## config.mk

```make
export PLATFORM = asap7
export DESIGN_NAME = control
export DESIGN_NICKNAME = d
export VERILOG_FILES = /design/src/rtl/control_pkg.sv /design/src/rtl/control.sv
export SDC_FILE = /design/constraint.sdc
export NUM_CORES = 1
export LEC_CHECK = 0
export ABC_AREA = 0
export BUFFER_PORTS_ARGS = -buffer_cell BUFx2_ASAP7_75t_R
export CELL_PAD_IN_SITES_DETAIL_PLACEMENT = 1
export CELL_PAD_IN_SITES_GLOBAL_PLACEMENT = 1
export CORE_MARGIN = 0.75
export CORE_UTILIZATION = 29
export CORNER = BC
export CTS_CLUSTER_SIZE = 30
export DETAILED_ROUTE_END_ITERATION = 16
export PLACE_DENSITY_LB_ADDON = 0.1
export SLEW_MARGIN = 20
export SYNTH_ARGS = -nofsm -noshare
export SYNTH_HDL_FRONTEND = slang
export SYNTH_SLANG_ARGS = --single-unit
```

## constraint.sdc

```tcl
# times in ps, capacitances in fF
create_clock -name clk -period 150 [get_ports clk]
set_clock_uncertainty 10 [all_clocks]
set_input_delay 15 -clock clk [delete_from_list [all_inputs] [get_ports clk]]
set_output_delay 15 -clock clk [all_outputs]
set_load 2 [all_outputs]
```

## src/rtl/control_pkg.sv

```systemverilog
// Shared typedefs for the accumulator CPU: instruction opcodes, sequencer
// states and the opcode-class helper used by the control sequencer.
package control_pkg;

    // Opcodes are four bits wide so values 8..15 exist on the bus but are undefined.
    typedef enum logic [3:0] {
        HLT = 4'd0,
        SKZ = 4'd1,
        ADD = 4'd2,
        AND = 4'd3,
        XOR = 4'd4,
        LDA = 4'd5,
        STO = 4'd6,
        JMP = 4'd7
    } opcode_t;

    typedef enum logic [2:0] {
        INST_ADDR  = 3'd0,
        INST_FETCH = 3'd1,
        INST_LOAD  = 3'd2,
        IDLE       = 3'd3,
        OP_ADDR    = 3'd4,
        OP_FETCH   = 3'd5,
        ALU_OP     = 3'd6,
        STORE      = 3'd7
    } state_t;

    function automatic logic isAluOp(input opcode_t op);
        return (op == ADD) || (op == AND) || (op == XOR) || (op == LDA);
    endfunction

endpackage

```

## src/rtl/control.sv

```systemverilog
// Eight-phase instruction sequencer: steps through fetch/execute phases and
// decodes the datapath control strobes from the phase, opcode and zero flag.
module control
    import control_pkg::*;
(
    input  logic    clk,
    input  logic    rst,
    input  opcode_t opcode,
    input  logic    zero,
    output logic    mem_rd,
    output logic    mem_wr,
    output logic    load_ir,
    output logic    load_ac,
    output logic    inc_pc,
    output logic    load_pc,
    output logic    halt,
    output state_t  phase
);

    state_t state_q, state_d;
    logic   halted_q, halted_d;
    logic   isAlu;

    always_ff @(posedge clk) begin
        if (rst) begin
            state_q  <= INST_ADDR;
            halted_q <= 1'b0;
        end else begin
            state_q  <= state_d;
            halted_q <= halted_d;
        end
    end

    always_comb begin
        isAlu    = isAluOp(opcode);
        state_d  = state_t'(state_q + 3'd1);
        halted_d = halted_q;
        mem_rd   = 1'b0;
        mem_wr   = 1'b0;
        load_ir  = 1'b0;
        load_ac  = 1'b0;
        inc_pc   = 1'b0;
        load_pc  = 1'b0;
        halt     = 1'b0;

        // A halt freezes the sequencer in OP_ADDR on the same edge that latches it.
        if (halted_q) begin
            state_d = state_q;
            halt    = 1'b1;
        end else begin
            case (state_q)
                INST_FETCH: mem_rd = 1'b1;
                INST_LOAD, IDLE: begin
                    mem_rd  = 1'b1;
                    load_ir = 1'b1;
                end
                OP_ADDR: begin
                    inc_pc = 1'b1;
                    if (opcode == HLT) begin
                        halt     = 1'b1;
                        halted_d = 1'b1;
                        state_d  = state_q;
                    end
                end
                OP_FETCH: mem_rd = isAlu;
                ALU_OP: begin
                    mem_rd  = isAlu;
                    load_ac = isAlu;
                    inc_pc  = (opcode == SKZ) && zero;
                    load_pc = (opcode == JMP);
                end
                STORE: begin
                    mem_rd  = isAlu;
                    load_ac = isAlu;
                    mem_wr  = (opcode == STO);
                    inc_pc  = (opcode == JMP);
                    load_pc = (opcode == JMP);
                end
                default: ;
            endcase
        end
    end

    assign phase = state_q;

endmodule

```

==> results of run 1 <==
cell families (layout without fill, tap and decap cells):
kind of cell / Yosys count / in the layout / synth area share
simple gates: 19 / 19 / 0.379
xor+xnor: 1 / 1 / 0.0336
compound gates: 8 / 8 / 0.220
buf+inv: 10 / 40 / 0.122
flops: 4 / 4 / 0.245
final cells by class:
type                    instances  area [µm²]
fillers                       129        6.55
flip-flops and latches          4        1.20
well taps                      28       0.816
multi-input cells              28        3.31
inverters                       8       0.408
repair buffers                 28        2.54
clock buffers                   4       0.292
metal layers:
layer	part of all wire	global-route usage	vias to the layer above
M7	0	0	-
M6	0	0	0
M5	0.057	0.0464	0
M4	0.078	0.0326	14
M3	0.47	0.105	26
M2	0.38	0.124	266
M1	-	-	208
power by group through the flow:
stage,Combinational [µW],Sequential (µW),Clock [µW]
2_1_floorplan,25.6,48.0,0
3_3_place_gp,44.3,47.4,0
3_5_place_dp,44.2,47.5,0
4_1_cts,53.1,46.4,54.7
5_1_grt,56.9,46.5,57.6
6_report,54.7,46.4,54.9
sequential cells by signal (all words and copies together), names as in the netlist:
name	flops
halted_q	1
phase	3
worst paths after layout:
check,endpoint,startpoint,slack [ps]
setup / recovery,inc_pc,phase[2],-26
hold / removal,phase[1],rst,9
setup reg to reg,phase[0],phase[2],3
hold reg to reg,phase[2],halted_q,50
worst max-delay path, stage by stage (launching register included):
cell      delay, ps
DFFHQNx2         49
NOR2x2           10
BUFx3            14
AND3x1           17
AO221x2          20
BUFx3            14
synth_stat cells:
| cell | n | share of area |
|---|---|---|
| OAI21x1 | 1 | 0.024 |
| AND2x2 | 3 | 0.055 |
| AND3x1 | 6 | 0.11 |
| BUFx2 | 1 | 0.015 |
| AO221x2 | 1 | 0.034 |
| DFFHQNx1 | 4 | 0.24 |
| AND5x1 | 2 | 0.049 |
| AOI21x1 | 1 | 0.024 |
| AO21x1 | 1 | 0.018 |
| BUFx6f | 1 | 0.031 |
| OA21x2 | 1 | 0.021 |
| OR5x1 | 1 | 0.024 |
| AND4x2 | 1 | 0.024 |
| INVx2 | 1 | 0.012 |
| NAND2x1 | 1 | 0.018 |
| OA211x2 | 2 | 0.049 |
| INVx1 | 7 | 0.064 |
| OR3x2 | 1 | 0.021 |
| NOR2x1 | 3 | 0.055 |
| XOR2x2 | 1 | 0.034 |
| AO31x2 | 1 | 0.049 |
| AND4x1 | 1 | 0.021 |
repair_timing:
item / CTS / global route
pin swaps: 6 / 1
endpoints found under the setup margin: 7 / 7
hold endpoints to repair: 2 / 0
gates resized for setup: 13 / 1
setup buffers: 3 / 1
hold buffers: 1 / 0
metrics by stage:
stage          std cells  TNS, ps
2_1_floorplan         42        0
3_3_place_gp          91        0
3_5_place_dp          91   -0.968
4_1_cts               99     -136
5_1_grt              100     -171
6_report             100     -144
==> impl_metrics.tcl, run 1 <==
set metrics [dict create \
    wl_um 141 \
    intPower_uw 109 \
    cts.path.max_buffers 2 \
    port_buffers 16 \
    diodes 0 \
    reg2reg_depth 3 \
    maxSlewViolCount 0 \
    vias 514 \
    fin_total_pwr_uw 156 \
    num_rows 14 \
    status "finished, violations left" \
    worst_pin_slew_ps 29.4 \
    final_cell_mix "BUFx2, BUFx3, INVx1, AND3x1, BUFx6f" \
    cts-root-buf "BUFx2" \
    hpwl_um 102 \
    startpoint_type "flip-flop" \
    dieArea_um2 30.8 \
    drive_gt1_frac 0.694 \
    wl_per_cell_um 1.41 \
    grt_pass1_wl_um 211 \
    drv_cap 0 \
    leakagePower_uw 0.00587 \
    grt_pass1_vias 514 \
    critical_path_class "flip-flop to output pin" \
    cp_data_required_time_ps 125 \
    cts_buffers 3 \
    power_frac_clock 0.352 \
    cts.sinks 4 \
    syn_area_per_cell_um2 0.114 \
    ioPinCount 17 \
    placed_area_um2 7.33 \
    final_util 0.567 \
    pwr-share-seq 0.297 \
    synth_area_um2 4.77 \
    synth.net_count 49 \
    setup_viol 7 \
    track_usage 0.0617 \
    rsz0062_at_grt "yes" \
    fin_ws_ps -26.2 \
    cp-end-kind "output pin" \
    wl_m2_um 54 \
    slew-limit-headroom 0.908 \
    p_sw_uw 46.9 \
    route.m3.wl_um 66 \
    area_delta_synth_final_pct 79.5 \
    finalCritPeriodShare 1.17 \
    die-height_um 5.55 \
    h-tree-depth 1 \
    violations "setup timing" \
    core_area_um2 15.1 \
    place_congestion 0.508 \
    worst_hold_slack_ps 9.22 \
    stdcell_area_um2 8.56 \
    fin_nets 80 \
    swShare 0.301 \
    pre_cts_ws_ps -0.968 \
    via_per_inst 5.14 \
    ys_types 22 \
    die_w_um 5.55 \
    pwr_density_cell_nw_per_um2 18200 \
    wl_m4_um 11 \
    initial_utilization 0.316 \
    drc 0 \
    drtAntennaViolNets 0 \
    finalHoldViolCount 0 \
    holdPathStages 4 \
    synth-seq-cells 4 \
    grt_max_degree 10 \
    clk_latency_ps 27 \
    yosys_warnings 1 \
    drtIter0Drc 2 \
    combPwrFrac 0.351 \
    ir_drop_mv 3.29 \
    cp_data_arrival_time_ps 151 \
    overflow 0 \
    netlist_instances 42 \
    cts.clk_slew.worst_paths_ps 10 \
    cts_tree "built" \
    worstPathMaxFanout 4 \
    fmaxAchievable_ghz 5.68 \
    firstDrtPassIters 2 \
    min_period_ps 176 \
    hold_class "input pin to flip-flop" \
    ys_seq_area_frac 0.245 \
]
No activity file was read; power rests on OpenSTA's default activity.
==> run 2, diff against run 1 <==
Settings changed: SKIP_CTS_REPAIR_TIMING from default to 1.
==> impl_metrics.tcl, run 2 (synthesized netlist as in run 1, its figures left out) <==
set metrics [dict create \
    status "finished, violations left" \
    violations "setup timing" \
    core_area_um2 15.1 \
    leakagePower_uw 0.00542 \
    cp_data_required_time_ps 125 \
    drive_gt1_frac 0.671 \
    drtAntennaViolNets 0 \
    num_rows 14 \
    wl_per_cell_um 1.35 \
    ir_drop_mv 3.03 \
    vias 510 \
    dieArea_um2 30.8 \
    ioPinCount 17 \
    track_usage 0.0586 \
    rsz0062_at_grt "yes" \
    final_util 0.541 \
    pre_cts_ws_ps -0.968 \
    clk_latency_ps 27 \
    startpoint_type "flip-flop" \
    setup_viol 7 \
    grt_pass1_vias 503 \
    fin_nets 78 \
    tns_ps -144 \
    cp-end-kind "output pin" \
    slew-limit-headroom 0.908 \
    wl_um 132 \
    r2r_slack_ps 2 \
    fmaxAchievable_ghz 5.65 \
    initial_utilization 0.316 \
    diodes 0 \
    pwr_density_cell_nw_per_um2 18700 \
    final_common_cell "BUFx3" \
    critical_path_class "flip-flop to output pin" \
    area_delta_synth_final_pct 71.2 \
    cts.path.max_buffers 2 \
    die_w_um 5.55 \
    finalCritPeriodShare 1.18 \
    cts.sinks 4 \
    fin_ws_ps -27.0 \
    cts-root-buf "BUFx2" \
    overflow 0 \
    cp_data_arrival_time_ps 152 \
    wl_m4_um 12 \
    maxSlewViolCount 0 \
    hpwl_um 102 \
    grt_max_degree 10 \
    drtIter0Drc 5 \
    fin_total_pwr_uw 153 \
    worst_pin_slew_ps 29.4 \
    final_cell_mix "BUFx3, BUFx2, INVx1, AND3x1" \
    hold_class "input pin to flip-flop" \
    cts_tree "built" \
    route.m3.wl_um 61 \
    min_period_ps 177 \
    place_congestion 0.508 \
    wl_m2_um 50 \
    port_buffers 16 \
    via_per_inst 5.20 \
    drv_cap 0 \
    firstDrtPassIters 2 \
    largest_reg_flops 3 \
    drc 0 \
    die-height_um 5.55 \
    finalHoldViolCount 0 \
    h-tree-depth 1 \
    worstPathMaxFanout 5 \
    cts.clk_slew.worst_paths_ps 10 \
    grt_pass1_wl_um 204 \
    cts_buffers 3 \
]
## run 2: changes by cell type in the layout (fill, tap and decap cells not counted), sizes merged
cell	before	now
BUF	32	30
## run 2: area by class of cell
type / count / area [µm²]
fill: 120 / 6.94
multi-input combinational: 28 / 3.13
timing repair buffer: 26 / 2.32
sequential: 4 / 1.20
tap: 28 / 0.816
inverter: 8 / 0.408
clock buffer: 4 / 0.292
## run 2: critical path, cell delays in order (launching register included)
cell      delay (ps)
DFFHQNx2          50
NOR2x2            10
BUFx3             14
AND3x1            17
AO221x2           20
BUFx3             14
## run 2: power breakdown
group | switching, µW | internal, µW | leakage, µW
combinational | 22.7 | 28.9 | 0.00451
clock | 19.8 | 34.8 | 0.000174
sequential | 2.82 | 43.7 | 0.000736
total | 45.3 | 107 | 0.00542
## run 2: stage by stage
step / instance area [µm²] / std cells / hold WS, ps
finish: 8.16 / 98 / 10.7
global route: 8.16 / 98 / 11.7
CTS: 7.63 / 95 / -2.70
detailed placement: 7.33 / 91 / 26.6
global placement: 7.33 / 91 / 26.4
floorplan: 4.84 / 42 / 11.3
## run 2: worst paths after layout
path,start,to,cells past startpoint
worst min-delay path,rst,phase[1],4
worst max-delay path,phase[2],inc_pc,5
worst min register to register,phase[2],phase[2],2
worst max register to register,phase[2],phase[0],3
## run 2: metal layers
layer / part of all wire / vias up / track usage
M6: 0 / 0 / 0
M4: 0.091 / 15 / 0.0267
M2: 0.38 / 265 / 0.119
M7: 0 / - / 0
M1: - / 204 / -
M5: 0.061 / 0 / 0.0449
M3: 0.46 / 26 / 0.101
